[src/rtl/crc_pkg.sv]
// Types and constants shared by the CRC-32 feeder and the single-word CRC engine.
package crc_pkg;

    typedef logic [31:0] crc_word_t;

    typedef enum logic [1:0] {
        IDLE,
        ISSUE,
        WAIT
    } feeder_state_e;

    localparam crc_word_t CRC32_POLY = 32'h04C1_1DB7;

    // One MSB-first bit step of the CRC-32 LFSR, used by the engine side.
    function automatic crc_word_t crc32_step(crc_word_t crc, logic din);
        return (crc << 1) ^ (((crc[31] ^ din) == 1'b1) ? CRC32_POLY : '0);
    endfunction

endpackage

[src/rtl/crc_word_feeder_if.sv]
// Valid/ready word stream carrying 32-bit words into the CRC feeder.
interface crc_word_feeder_if;
    import crc_pkg::*;

    logic      s_valid;
    crc_word_t s_data;
    logic      s_ready;

    modport master (output s_valid, output s_data, input s_ready);
    modport slave  (input s_valid, input s_data, output s_ready);

endinterface

[src/rtl/sync_fifo.sv]
// Single-clock FIFO with synchronous reset and a one-cycle flush that also discards a push.
module sync_fifo #(
    parameter int unsigned WIDTH = 32,
    parameter int unsigned DEPTH = 8
) (
    input  logic                     clk,
    input  logic                     rst,
    input  logic                     push_i,
    input  logic                     pop_i,
    input  logic                     flush_i,
    input  logic [WIDTH-1:0]         wdata_i,
    output logic [WIDTH-1:0]         rdata_o,
    output logic                     full_o,
    output logic                     empty_o,
    output logic [$clog2(DEPTH):0]   count_o
);

    localparam int unsigned AW = $clog2(DEPTH);
    localparam logic [AW:0]   FullCnt = DEPTH[AW:0];
    localparam logic [AW:0]   CntOne  = (AW + 1)'(1);
    localparam logic [AW-1:0] PtrOne  = AW'(1);

    logic [WIDTH-1:0] mem_q [DEPTH];
    logic [AW-1:0]    wptr_q, wptr_d;
    logic [AW-1:0]    rptr_q, rptr_d;
    logic [AW:0]      count_q, count_d;
    logic             do_push, do_pop;

    assign full_o  = (count_q == FullCnt);
    assign empty_o = (count_q == '0);
    assign count_o = count_q;
    assign rdata_o = mem_q[rptr_q];

    assign do_push = push_i && !full_o && !flush_i;
    assign do_pop  = pop_i && !empty_o && !flush_i;

    always_comb begin
        wptr_d  = wptr_q;
        rptr_d  = rptr_q;
        count_d = count_q;
        if (flush_i) begin
            wptr_d  = '0;
            rptr_d  = '0;
            count_d = '0;
        end else begin
            if (do_push) wptr_d = wptr_q + PtrOne;
            if (do_pop)  rptr_d = rptr_q + PtrOne;
            if (do_push && !do_pop)      count_d = count_q + CntOne;
            else if (do_pop && !do_push) count_d = count_q - CntOne;
        end
    end

    always_ff @(posedge clk) begin
        if (rst) begin
            wptr_q  <= '0;
            rptr_q  <= '0;
            count_q <= '0;
        end else begin
            wptr_q  <= wptr_d;
            rptr_q  <= rptr_d;
            count_q <= count_d;
        end
    end

    // Storage needs no reset: count gates every read.
    always_ff @(posedge clk) begin
        if (do_push) mem_q[wptr_q] <= wdata_i;
    end

endmodule

[src/rtl/crc_word_feeder.sv]
// Buffers stream words and hands them one at a time to the CRC engine, waiting for a rising
// done edge per word, counting completions and flagging words abandoned on timeout.
module crc_word_feeder
    import crc_pkg::*;
#(
    parameter int unsigned DEPTH   = 8,
    parameter int unsigned TIMEOUT = 64,
    parameter int unsigned CNT_W   = 16
) (
    input  logic                   clk,
    input  logic                   rst,
    crc_word_feeder_if.slave       s_if,
    input  logic                   flush,
    output crc_word_t              crc_data,
    output logic                   crc_start,
    input  logic                   crc_done,
    output logic                   busy,
    output logic [$clog2(DEPTH):0] fifo_count,
    output logic [CNT_W-1:0]       words_done,
    output logic                   err_timeout
);

    localparam int unsigned TW = $clog2(TIMEOUT);
    localparam logic [TW-1:0]    TimerLast = TW'(TIMEOUT - 1);
    localparam logic [TW-1:0]    TimerOne  = TW'(1);
    localparam logic [CNT_W-1:0] CntOne    = CNT_W'(1);

    feeder_state_e    state_q, state_d;
    crc_word_t        crc_data_q, crc_data_d;
    logic [TW-1:0]    timer_q, timer_d;
    logic [CNT_W-1:0] words_done_q, words_done_d;
    logic             err_q, err_d;
    logic             done_q;

    logic      fifo_pop, fifo_full, fifo_empty;
    crc_word_t fifo_rdata;

    sync_fifo #(
        .WIDTH (32),
        .DEPTH (DEPTH)
    ) u_fifo (
        .clk     (clk),
        .rst     (rst),
        .push_i  (s_if.s_valid),
        .pop_i   (fifo_pop),
        .flush_i (flush),
        .wdata_i (s_if.s_data),
        .rdata_o (fifo_rdata),
        .full_o  (fifo_full),
        .empty_o (fifo_empty),
        .count_o (fifo_count)
    );

    assign s_if.s_ready = !fifo_full;
    assign crc_data     = crc_data_q;
    assign busy         = (state_q != IDLE);
    assign words_done   = words_done_q;
    assign err_timeout  = err_q;

    always_comb begin
        state_d      = state_q;
        crc_data_d   = crc_data_q;
        timer_d      = timer_q;
        words_done_d = words_done_q;
        err_d        = err_q;
        fifo_pop     = 1'b0;
        crc_start    = 1'b0;
        unique case (state_q)
            IDLE: begin
                if (!fifo_empty) begin
                    fifo_pop   = 1'b1;
                    crc_data_d = fifo_rdata;
                    state_d    = ISSUE;
                end
            end
            ISSUE: begin
                crc_start = 1'b1;
                timer_d   = '0;
                state_d   = WAIT;
            end
            WAIT: begin
                // A done level left over from the previous word must not complete this one.
                if (crc_done && !done_q) begin
                    words_done_d = words_done_q + CntOne;
                    state_d      = IDLE;
                end else if (timer_q == TimerLast) begin
                    err_d   = 1'b1;
                    state_d = IDLE;
                end else begin
                    timer_d = timer_q + TimerOne;
                end
            end
            default: state_d = IDLE;
        endcase
    end

    always_ff @(posedge clk) begin
        if (rst) begin
            state_q      <= IDLE;
            crc_data_q   <= '0;
            timer_q      <= '0;
            words_done_q <= '0;
            err_q        <= 1'b0;
            done_q       <= 1'b0;
        end else begin
            state_q      <= state_d;
            crc_data_q   <= crc_data_d;
            timer_q      <= timer_d;
            words_done_q <= words_done_d;
            err_q        <= err_d;
            done_q       <= crc_done;
        end
    end

endmodule
[src/flat_wrapper.sv]
// flat-port wrapper written by rule: the top's interface ports become plain ports
module crc_word_feeder_flat import crc_pkg::*;
#(
    parameter int unsigned DEPTH   = 8,
    parameter int unsigned TIMEOUT = 64,
    parameter int unsigned CNT_W   = 16
)
  (clk, rst, flush, crc_data, crc_start, crc_done, busy, fifo_count, words_done, err_timeout, s_if_s_valid, s_if_s_data, s_if_s_ready);
  crc_word_feeder_if s_if_i ();
  input  logic clk;
  input  logic rst;
  input  logic flush;
  output crc_word_t crc_data;
  output logic crc_start;
  input  logic crc_done;
  output logic busy;
  output logic [$clog2(DEPTH):0] fifo_count;
  output logic [CNT_W-1:0] words_done;
  output logic err_timeout;
  input wire logic [$bits(s_if_i.s_valid)-1:0] s_if_s_valid;
  input wire logic [$bits(s_if_i.s_data)-1:0] s_if_s_data;
  output wire logic [$bits(s_if_i.s_ready)-1:0] s_if_s_ready;
  assign s_if_i.s_valid = s_if_s_valid;
  assign s_if_i.s_data = s_if_s_data;
  assign s_if_s_ready = s_if_i.s_ready;
  crc_word_feeder #(.DEPTH(DEPTH), .TIMEOUT(TIMEOUT), .CNT_W(CNT_W)) u_core (.clk(clk), .rst(rst), .s_if(s_if_i), .flush(flush), .crc_data(crc_data), .crc_start(crc_start), .crc_done(crc_done), .busy(busy), .fifo_count(fifo_count), .words_done(words_done), .err_timeout(err_timeout));
endmodule
[config.mk]
export PLATFORM = asap7
export DESIGN_NAME = crc_word_feeder_flat
export DESIGN_NICKNAME = d
export VERILOG_FILES = /design/src/rtl/crc_pkg.sv /design/src/rtl/crc_word_feeder_if.sv /design/src/rtl/sync_fifo.sv /design/src/rtl/crc_word_feeder.sv /design/src/flat_wrapper.sv
export SDC_FILE = /design/constraint.sdc
export NUM_CORES = 1
export LEC_CHECK = 0
export BUFFER_PORTS_ARGS = -buffer_cell BUFx2_ASAP7_75t_R
export CAP_MARGIN = 20
export CORE_ASPECT_RATIO = 1.75
export CORE_MARGIN = 1
export CORE_UTILIZATION = 54
export CORNER = BC
export CTS_BUF_LIST = BUFx4_ASAP7_75t_R BUFx8_ASAP7_75t_R
export DETAILED_ROUTE_END_ITERATION = 8
export PLACE_DENSITY = 0.74
export SYNTH_ARGS = -nofsm -noshare
export SYNTH_HDL_FRONTEND = slang
export SYNTH_SLANG_ARGS = --single-unit
export TNS_END_PERCENT = 30
[constraint.sdc]
# times in ps, capacitances in fF
create_clock -name clk -period 450 [get_ports clk]
set_input_delay 90 -clock clk [delete_from_list [all_inputs] [get_ports clk]]
set_output_delay 90 -clock clk [all_outputs]
set_load 0.5 [all_outputs]
* Yosys cells after proc, flatten, opt, wreduce, memory -nomap -nowiden
Memory sizes are Yosys's and may differ from the RTL's. A register that Yosys moved wholly into a read port is not among the register bits.
Index checks and enable logic that the tools add are counted.
** Operators by class
- Reduce and logical (&&, ||, !) cells :: 24
- Add/sub/neg operators :: 6
- Equal/unequal tests :: 8
- Muxes and demuxes :: 14
- Bitwise logic cells :: 2
** Operators with widths (number)
- adder 16 x 1 -> 16 bit, second input constant :: 1
- two-way mux 6 bit :: 2
- case mux 6 bit (2 select lines) :: 1
- two-way mux 4 bit :: 2
- logical AND 1 bit :: 7
- adder 3 x 1 -> 3 bit, second input constant :: 2
- adder 6 x 1 -> 6 bit, second input constant :: 1
- == test 6 bit, second input constant :: 1
- zero test 1 bit :: 6
- two-way mux 2 bit :: 3
- inequality test 2 bit, second input constant :: 3
- case mux 2 bit (3 select lines) :: 1
- AND reduction 2 bit :: 3
- AND reduction 3 bit :: 2
- nonzero test 2 bit :: 3
- two-way mux 1 bit :: 5
- adder 4 x 1 -> 4 bit, second input constant :: 1
- == test 4 bit, second input constant :: 1
- zero test 4 bit :: 1
- subtractor 4 x 1 -> 4 bit, second input constant :: 1
- inequality test 3 x 1 -> 1 bit, second input constant :: 1
- == test 2 x 1 -> 1 bit, second input constant :: 1
- == test 2 bit, second input constant :: 1
- zero test 2 bit :: 1
- other kinds (2) :: 3
** Word-level totals
- Bits in registers :: 36
- Input bits :: 37
- Memories :: 1
- Bits in writable memories :: 256
- Output and inout bits :: 56
- Logic and storage cells :: 63
** Memories
- u_core.u_fifo.mem_q :: words 8, width 32, read ports 1, clocked after Yosys merged registers in 1, write ports 1, line sync_fifo.sv:23 : logic [WIDTH-1:0] mem_q [DEPTH];

* Logic depth before layout (Yosys ltp)
Gate-level depths: netlist (run 1).
- Depth after elaboration :: 8
- Depth in mapped cells :: 10
- Depth with buffers taken out :: 9

* By module
A second synthesis (run 1) with hierarchy kept.
** Second synthesis, totals
- Cell total of the unflattened synthesis :: 1689
- Area, all modules :: 220.829 sq um
** By module, submodules not included
- sync_fifo :: times used 1, sequential area each 78.440 sq um, cells an instance 1398, area each 183.854 sq um
- crc_word_feeder :: times used 1, sequential area each 16.913 sq um, cells an instance 291, area each 36.975 sq um

* Least setup slack after synthesis (run 1)
Ideal clock, no wire load.
- Path type :: in2reg
- From :: input s_if_s_valid
- To :: register u_core.u_fifo.count_q[2], in the netlist u_core.u_fifo.count_o[2]
- Library setup time :: 14.6 ps
- Buffers on the path :: 0
- Cell stages on the path :: 8
- Required time :: 435.4 ps
- Arrival :: 230.8 ps
- Slack :: 204.6 ps
- Cells stage by stage :: INVx1 -> AOI211x1 -> AND2x2 -> FAx1 -> AND3x1 -> AO32x1 -> XNOR2x2 -> NOR3x1
** Between the ends
- Longest elaborated chain between the ends :: 5
- Elaborated cells on any way between the ends :: 7
- Classes of those cells :: 1 x mux; 6 x reduce/logical
** Ends and longest elaborated chain
- start, declared :: line flat_wrapper.sv:20 : input wire logic [$bits(s_if_i.s_valid)-1:0] s_if_s_valid;
- logical AND 1 bit * (2 in a row) :: line sync_fifo.sv:34 : assign do_push = push_i && !full_o && !flush_i;
- zero test 1 bit :: line sync_fifo.sv:49 : else if (do_pop && !do_push) count_d = count_q - CntOne;
- logical AND 1 bit :: line sync_fifo.sv:49
- nonzero test 2 bit (no source line)
- end signal, assigned :: line sync_fifo.sv:61 : count_q <= count_d;
- end, declared :: line sync_fifo.sv:26 : logic [AW:0] count_q, count_d;
Mark *: on every way between the ends. The rest lies on a longest branch, timed or not.
A chain may end at the register's enable or synchronous reset.

==> results.sh, run 1 <==
export IMPL_initial_core_util=0.548
export IMPL_gr_total_overflow=0
export IMPL_vias_per_cell=7.47
export IMPL_max_slew_margin=0.503
export IMPL_antenna_left=0
export IMPL_drtIter0Drc=229
export IMPL_syn_nets=1579
export IMPL_max_cap_viol_count=0
export IMPL_grt_max_degree=131
export IMPL_synth_commonest_cells="DFFHQNx1, NAND2x1, AO21x1"
export IMPL_m2_length_mm=1.48
export IMPL_finalNonFillerCells=1776
export IMPL_fp_dieH_um=27.9
export IMPL_ir_drop_mv=3.42
export IMPL_path_max_fanout=22
export IMPL_dp_hpwl_mm=2.36
export IMPL_setup_tns_ps=0
export IMPL_fin_skew_ps=4.24
export IMPL_grt_pass1_wl_mm=6.14
export IMPL_hold_slack_ps=35.6
export IMPL_synth_top_cell_by_area="DFFHQNx1"
export IMPL_fmax_ghz=3.31
export IMPL_async_flop_share=0
export IMPL_synth_cell_types=30
export IMPL_syn_area_per_cell_um2=0.134
export IMPL_fin_crit_ps=302
export IMPL_yosys_warnings=1
export IMPL_clk_transition_reported_paths_ps=12
export IMPL_syn2layout_area_growth_pct=6.36
export IMPL_place_congestion=0.539
export IMPL_seq_area_um2=94.5
export IMPL_wl_m3_mm=1.94
export IMPL_hold_viol_final=0
export IMPL_setup_viol=0
export IMPL_synth_seq_cells=324
export IMPL_die_area_um2=469
export IMPL_postCtsSetupRepairBufs=0
export IMPL_antennaDiodeCount=0
export IMPL_fill_cells=1903
export IMPL_wl_mm=3.85
export IMPL_die_w_um=16.8
export IMPL_stdcell_area_um2=220
export IMPL_rsz0062_at_grt="false"
export IMPL_yosysMostFrequentCell="DFFHQNx1"
export IMPL_final_util=0.583
export IMPL_clk_latency_ps=62
export IMPL_multiInputGateArea_um2=100
export IMPL_drt_first_pass_iters=4
export IMPL_powerDensity_nw_per_um2=12600
export IMPL_arrival_ps=349
export IMPL_yosys_area_top_type_share=0.456
export IMPL_power_leakage_nw=143
export IMPL_final_max_slew_viol_count=0
export IMPL_ys_seq_area_frac=0.456
export IMPL_synth_area_um2=207
export IMPL_ios=93
export IMPL_vias=13300
export IMPL_syn_inst=1541
export IMPL_cts_inserted_buffers=35
export IMPL_worstMarginPinSlew_ps=159
export IMPL_placed_area_um2=212
export IMPL_cts_tree="built"
export IMPL_ys_dominant_reg_cell="DFFHQNx1"
export IMPL_wl_per_cell_um=2.16
export IMPL_min_path_type="reg2reg"
export IMPL_drc=0
export IMPL_status="finished clean"
export IMPL_cp_end_kind="flip-flop"
export IMPL_cp_required_ps=497
export IMPL_clock_sinks=324
export IMPL_portBuffers=92
export IMPL_ctsHtreeMaxLevel=2
export IMPL_crit_type="reg2reg"
export IMPL_setup_ws_ps=148
export IMPL_fin_total_pwr_mw=2.77
export IMPL_synthTopCellsByArea="DFFHQNx1, OA21x2, NAND2x1, AO21x1, AND2x2"
export IMPL_place_ws_ps=137
export IMPL_nNetsFinal=1610
export IMPL_grt_use_total=0.0992
export IMPL_grt_pass1_vias=12300
export IMPL_cp_start_kind="flip-flop"
export IMPL_fp_row_count=95
export IMPL_ctsResizeCount=0
export IMPL_drive_gt1_frac=0.376
export IMPL_placedCellCount=1725
export IMPL_root_buffer="BUFx8"
export IMPL_cts_hold_buf=0
export IMPL_dr_wl_m4_um=329
export IMPL_clk_path_buf_depth=3
export IMPL_period_share=0.672
export IMPL_coreArea_um2=378
cell usage in the layout, fill, tap and decap left out:
cell type  synthesis  final
OA21x2           194    194
BUFx4              0      9
NOR2x1            69     69
OR4x1             10      6
BUFx2             73     92
OAI21x1            6      6
DFFHQNx1         324    323
FAx1               1      1
AOI211x1           3      3
NAND2x1          207    207
OAI22x1           32     32
AOI21x1            2      2
AND3x2             1      1
XNOR2x2           11     11
INVx2              2      2
OR5x1              5      5
OA22x2            32     32
BUFx6f             4      9
AND3x1            20     20
AO32x1             4      4
AND2x2           143    143
AND4x2             0      2
OR2x2              9      9
AO211x2            1      1
BUFx16f            0      1
INVx1             68     67
OA211x2           34     34
NOR3x1             1      1
BUFx3             23      6
BUFx8              0     41
DFFHQNx2           0      1
OR3x2              0      2
OR4x2              0      4
AO21x1           198    198
INVx3              0      2
OR3x1             48     46
worst paths after layout:
check / start / endpoint / slack, ps / depth (start not counted)
worst max-delay path: u_core.u_fifo.rptr_q[1] / u_core.crc_data[28] / 148 / 5
worst min-delay path: u_core.crc_data[1] / u_core.crc_data[1] / 36 / 1
worst max register to register: u_core.u_fifo.rptr_q[1] / u_core.crc_data[28] / 148 / 5
worst min register to register: u_core.crc_data[1] / u_core.crc_data[1] / 36 / 1
worst max-delay path, stage by stage (launching register included):
cell and delay [ps]:
DFFHQNx1 94, NAND2x1 59, BUFx3 43, OA22x2 31
OA211x2 30, OAI22x1 12
cell type report:
class / instances / area share
flip-flops and latches: 324 / 0.429
multi-input cells: 1033 / 0.454
repair buffers: 108 / 0.0402
inverters: 70 / 0.0142
clock inverters: 1 / 0.000331
clock buffers: 50 / 0.0367
well taps: 190 / 0.0251
registers in the layout, indices dropped and copies added (netlist names):
register	count
u_core.crc_data	32
u_core.err_timeout	1
u_core.u_fifo.wptr_q	3
u_core.timer_q	6
u_core.u_fifo.count_o	4
u_core.words_done	16
u_core.done_q	1
u_core.u_fifo.mem_q	256
u_core.u_fifo.rptr_q	3
u_core.state_q	2
power by group:
part / switching [mW] / internal, mW
logic: 0.257 / 0.333
clock network: 0.364 / 0.458
registers: 0.0876 / 1.27
cell families after synthesis:
| group | after synthesis | synth area share |
|---|---|---|
| and+or+nand+nor | 515 | 0.219 |
| DFF | 324 | 0.456 |
| AOI/OAI and AO/OA | 506 | 0.254 |
| adders and majority gates | 1 | 0.000985 |
| buffers and inverters | 184 | 0.0610 |
| xor gates and xnor gates | 11 | 0.00852 |
metal layers:
metal  part of all wire  vias up  track usage
M2                 0.38     7309        0.224
M5                0.025        2       0.0219
M1                    -     5236            -
M7                    0        -            0
M6                    0        2            0
M4                0.086       85       0.0221
M3                 0.50      638        0.212
Power figures use the tool's default switching activity.
==> inputs of run 2 (changes only) <==
- PLACE_DENSITY: 0.74 -> 0.77
- clock period: 450 -> 270 ps (I/O delays scaled with it)
==> run 2 against run 1 <==
  * First-iteration DRC count unchanged
  * Sequential power up 67%
  * Register-to-register slack worse by 110 ps
  * Power up 70%
  * Clock skew down 0.21 ps
  * Maximum frequency up 28%
  * Core utilization up 0.71 points
  * Sequential cell count unchanged
  * Clock power up 76%
==> results.sh, run 2 (synthesis results as in run 1) <==
export IMPL_fin_skew_ps=4.03
export IMPL_clk_path_buf_depth=3
export IMPL_cts_tree="built"
export IMPL_path_delay_family="simple AND/OR/NAND/NOR gates"
export IMPL_fin_total_pwr_mw=4.71
export IMPL_clk_transition_reported_paths_ps=13
export IMPL_clk_latency_ps=62
export IMPL_dr_wl_m4_um=316
export IMPL_portBuffers=92
export IMPL_grt_pass1_vias=12400
export IMPL_path_max_fanout=6
export IMPL_wl_mm=3.84
export IMPL_stdcell_area_um2=223
export IMPL_cp_start_kind="flip-flop"
export IMPL_ios=93
export IMPL_final_util=0.590
export IMPL_grt_max_degree=65
export IMPL_hold_viol_final=0
export IMPL_min_path_type="in2reg"
export IMPL_finalNonFillerCells=1806
export IMPL_drive_gt1_frac=0.387
export IMPL_period_share=0.877
export IMPL_place_ws_ps=32.8
export IMPL_fp_dieH_um=27.9
export IMPL_fp_row_count=95
export IMPL_worstMarginPinSlew_ps=107
export IMPL_wl_per_cell_um=2.12
export IMPL_die_area_um2=469
export IMPL_crit_slowest_cell="DFFHQNx1"
export IMPL_power_leakage_nw=147
export IMPL_cp_end_kind="flip-flop"
export IMPL_path_buf_inv=0
export IMPL_final_max_slew_viol_count=0
export IMPL_fill_cells=1911
export IMPL_drtIter0Drc=229
export IMPL_drc=0
export IMPL_powerDensity_nw_per_um2=21100
export IMPL_final_common_cell="DFFHQNx1"
export IMPL_wl_m3_mm=1.92
export IMPL_ctsResizeCount=0
export IMPL_placedCellCount=1745
export IMPL_initial_core_util=0.548
export IMPL_status="finished clean"
export IMPL_drt_first_pass_iters=5
export IMPL_max_stage_delay_ps=50
export IMPL_place_congestion=0.527
export IMPL_syn2layout_area_growth_pct=7.67
export IMPL_grt_pass1_wl_mm=6.22
export IMPL_root_buffer="BUFx8"
export IMPL_final_cell_mix="DFFHQNx1, NAND2x1, AO21x1, OA21x2, AND2x2"
export IMPL_rsz0062_at_grt="false"
export IMPL_crit_type="reg2reg"
export IMPL_fmax_ghz=4.23
export IMPL_arrival_ps=290
export IMPL_coreArea_um2=378
export IMPL_cts_inserted_buffers=35
export IMPL_clock_sinks=324
export IMPL_placed_area_um2=214
export IMPL_ir_drop_mv=7.14
export IMPL_setup_tns_ps=0
export IMPL_nNetsFinal=1630
export IMPL_max_cap_viol_count=0
export IMPL_regMostFlops="u_core.u_fifo.mem_q"
export IMPL_hold_slack_ps=6.04
export IMPL_vias_per_cell=7.30
export IMPL_ctsHtreeMaxLevel=2
export IMPL_postCtsSetupRepairBufs=0
export IMPL_dp_hpwl_mm=2.39
export IMPL_antennaDiodeCount=0
export IMPL_max_slew_margin=0.665
export IMPL_path_cells="AND3x2, AOI211x1, AND2x2, FAx1, AND3x1, AO32x1, XNOR2x2, NOR3x1"
export IMPL_fin_crit_ps=237
export IMPL_m2_length_mm=1.51
export IMPL_setup_viol=0
export IMPL_die_w_um=16.8
export IMPL_gr_total_overflow=0
export IMPL_antenna_left=0
export IMPL_vias=13200
export IMPL_setup_ws_ps=33.3
export IMPL_grt_use_total=0.0997
export IMPL_largest_reg_flops=256
export IMPL_cts_hold_buf=0
export IMPL_cp_required_ps=323
[run 2: cell count changes in the layout (fill, tap and decap cells not counted)]
cell     before  now
BUFx16f       1    0
BUFx6f        9   14
BUFx4         9   13
BUFx3         6   22
BUFx8        41   42
INVx2         2    6
INVx3         2    3
[run 2: area by class of cell]
class / count / area, um^2 / area share
clock buffers: 55 / 8.68 / 0.0389
multi-input cells: 1033 / 100 / 0.449
clock inverters: 6 / 0.394 / 0.00177
flip-flops and latches: 324 / 94.5 / 0.424
repair buffers: 128 / 10.7 / 0.0479
inverters: 70 / 3.11 / 0.0139
well taps: 190 / 5.54 / 0.0248
[run 2: power by group]
group / internal [mW] / total, mW / switching (mW)
Combinational: 0.561 / 0.991 / 0.429
Clock: 0.822 / 1.45 / 0.631
Sequential: 2.12 / 2.27 / 0.146
[run 2: routing by layer]
| metal | vias up | track usage | part of all wire |
|---|---|---|---|
| M3 | 577 | 0.213 | 0.50 |
| M7 | - | 0 | 0 |
| M6 | 0 | 0 | 0 |
| M5 | 0 | 0.0215 | 0.024 |
| M1 | 5286 | - | - |
| M2 | 7253 | 0.226 | 0.39 |
| M4 | 67 | 0.0217 | 0.082 |
[run 2: path summary, 6_finish.rpt]
kind | from | endpoint | cells after the start | slack (ps)
hold reg to reg | u_core.crc_data[8] | u_core.crc_data[8] | 1 | 36
hold / removal | flush | u_core.u_fifo.count_o[2] | 2 | 6
setup reg to reg | u_core.u_fifo.count_o[0] | u_core.u_fifo.count_o[2] | 8 | 33
setup / recovery | u_core.u_fifo.count_o[0] | u_core.u_fifo.count_o[2] | 8 | 33
[run 2: worst register-to-register path, stage delays in order, from the launching register on]
cell and delay (ps):
DFFHQNx1 50, AND3x2 36, AOI211x1 22, AND2x2 22, FAx1 21, AND3x1 21, AO32x1 20, XNOR2x2 27
NOR3x1 10
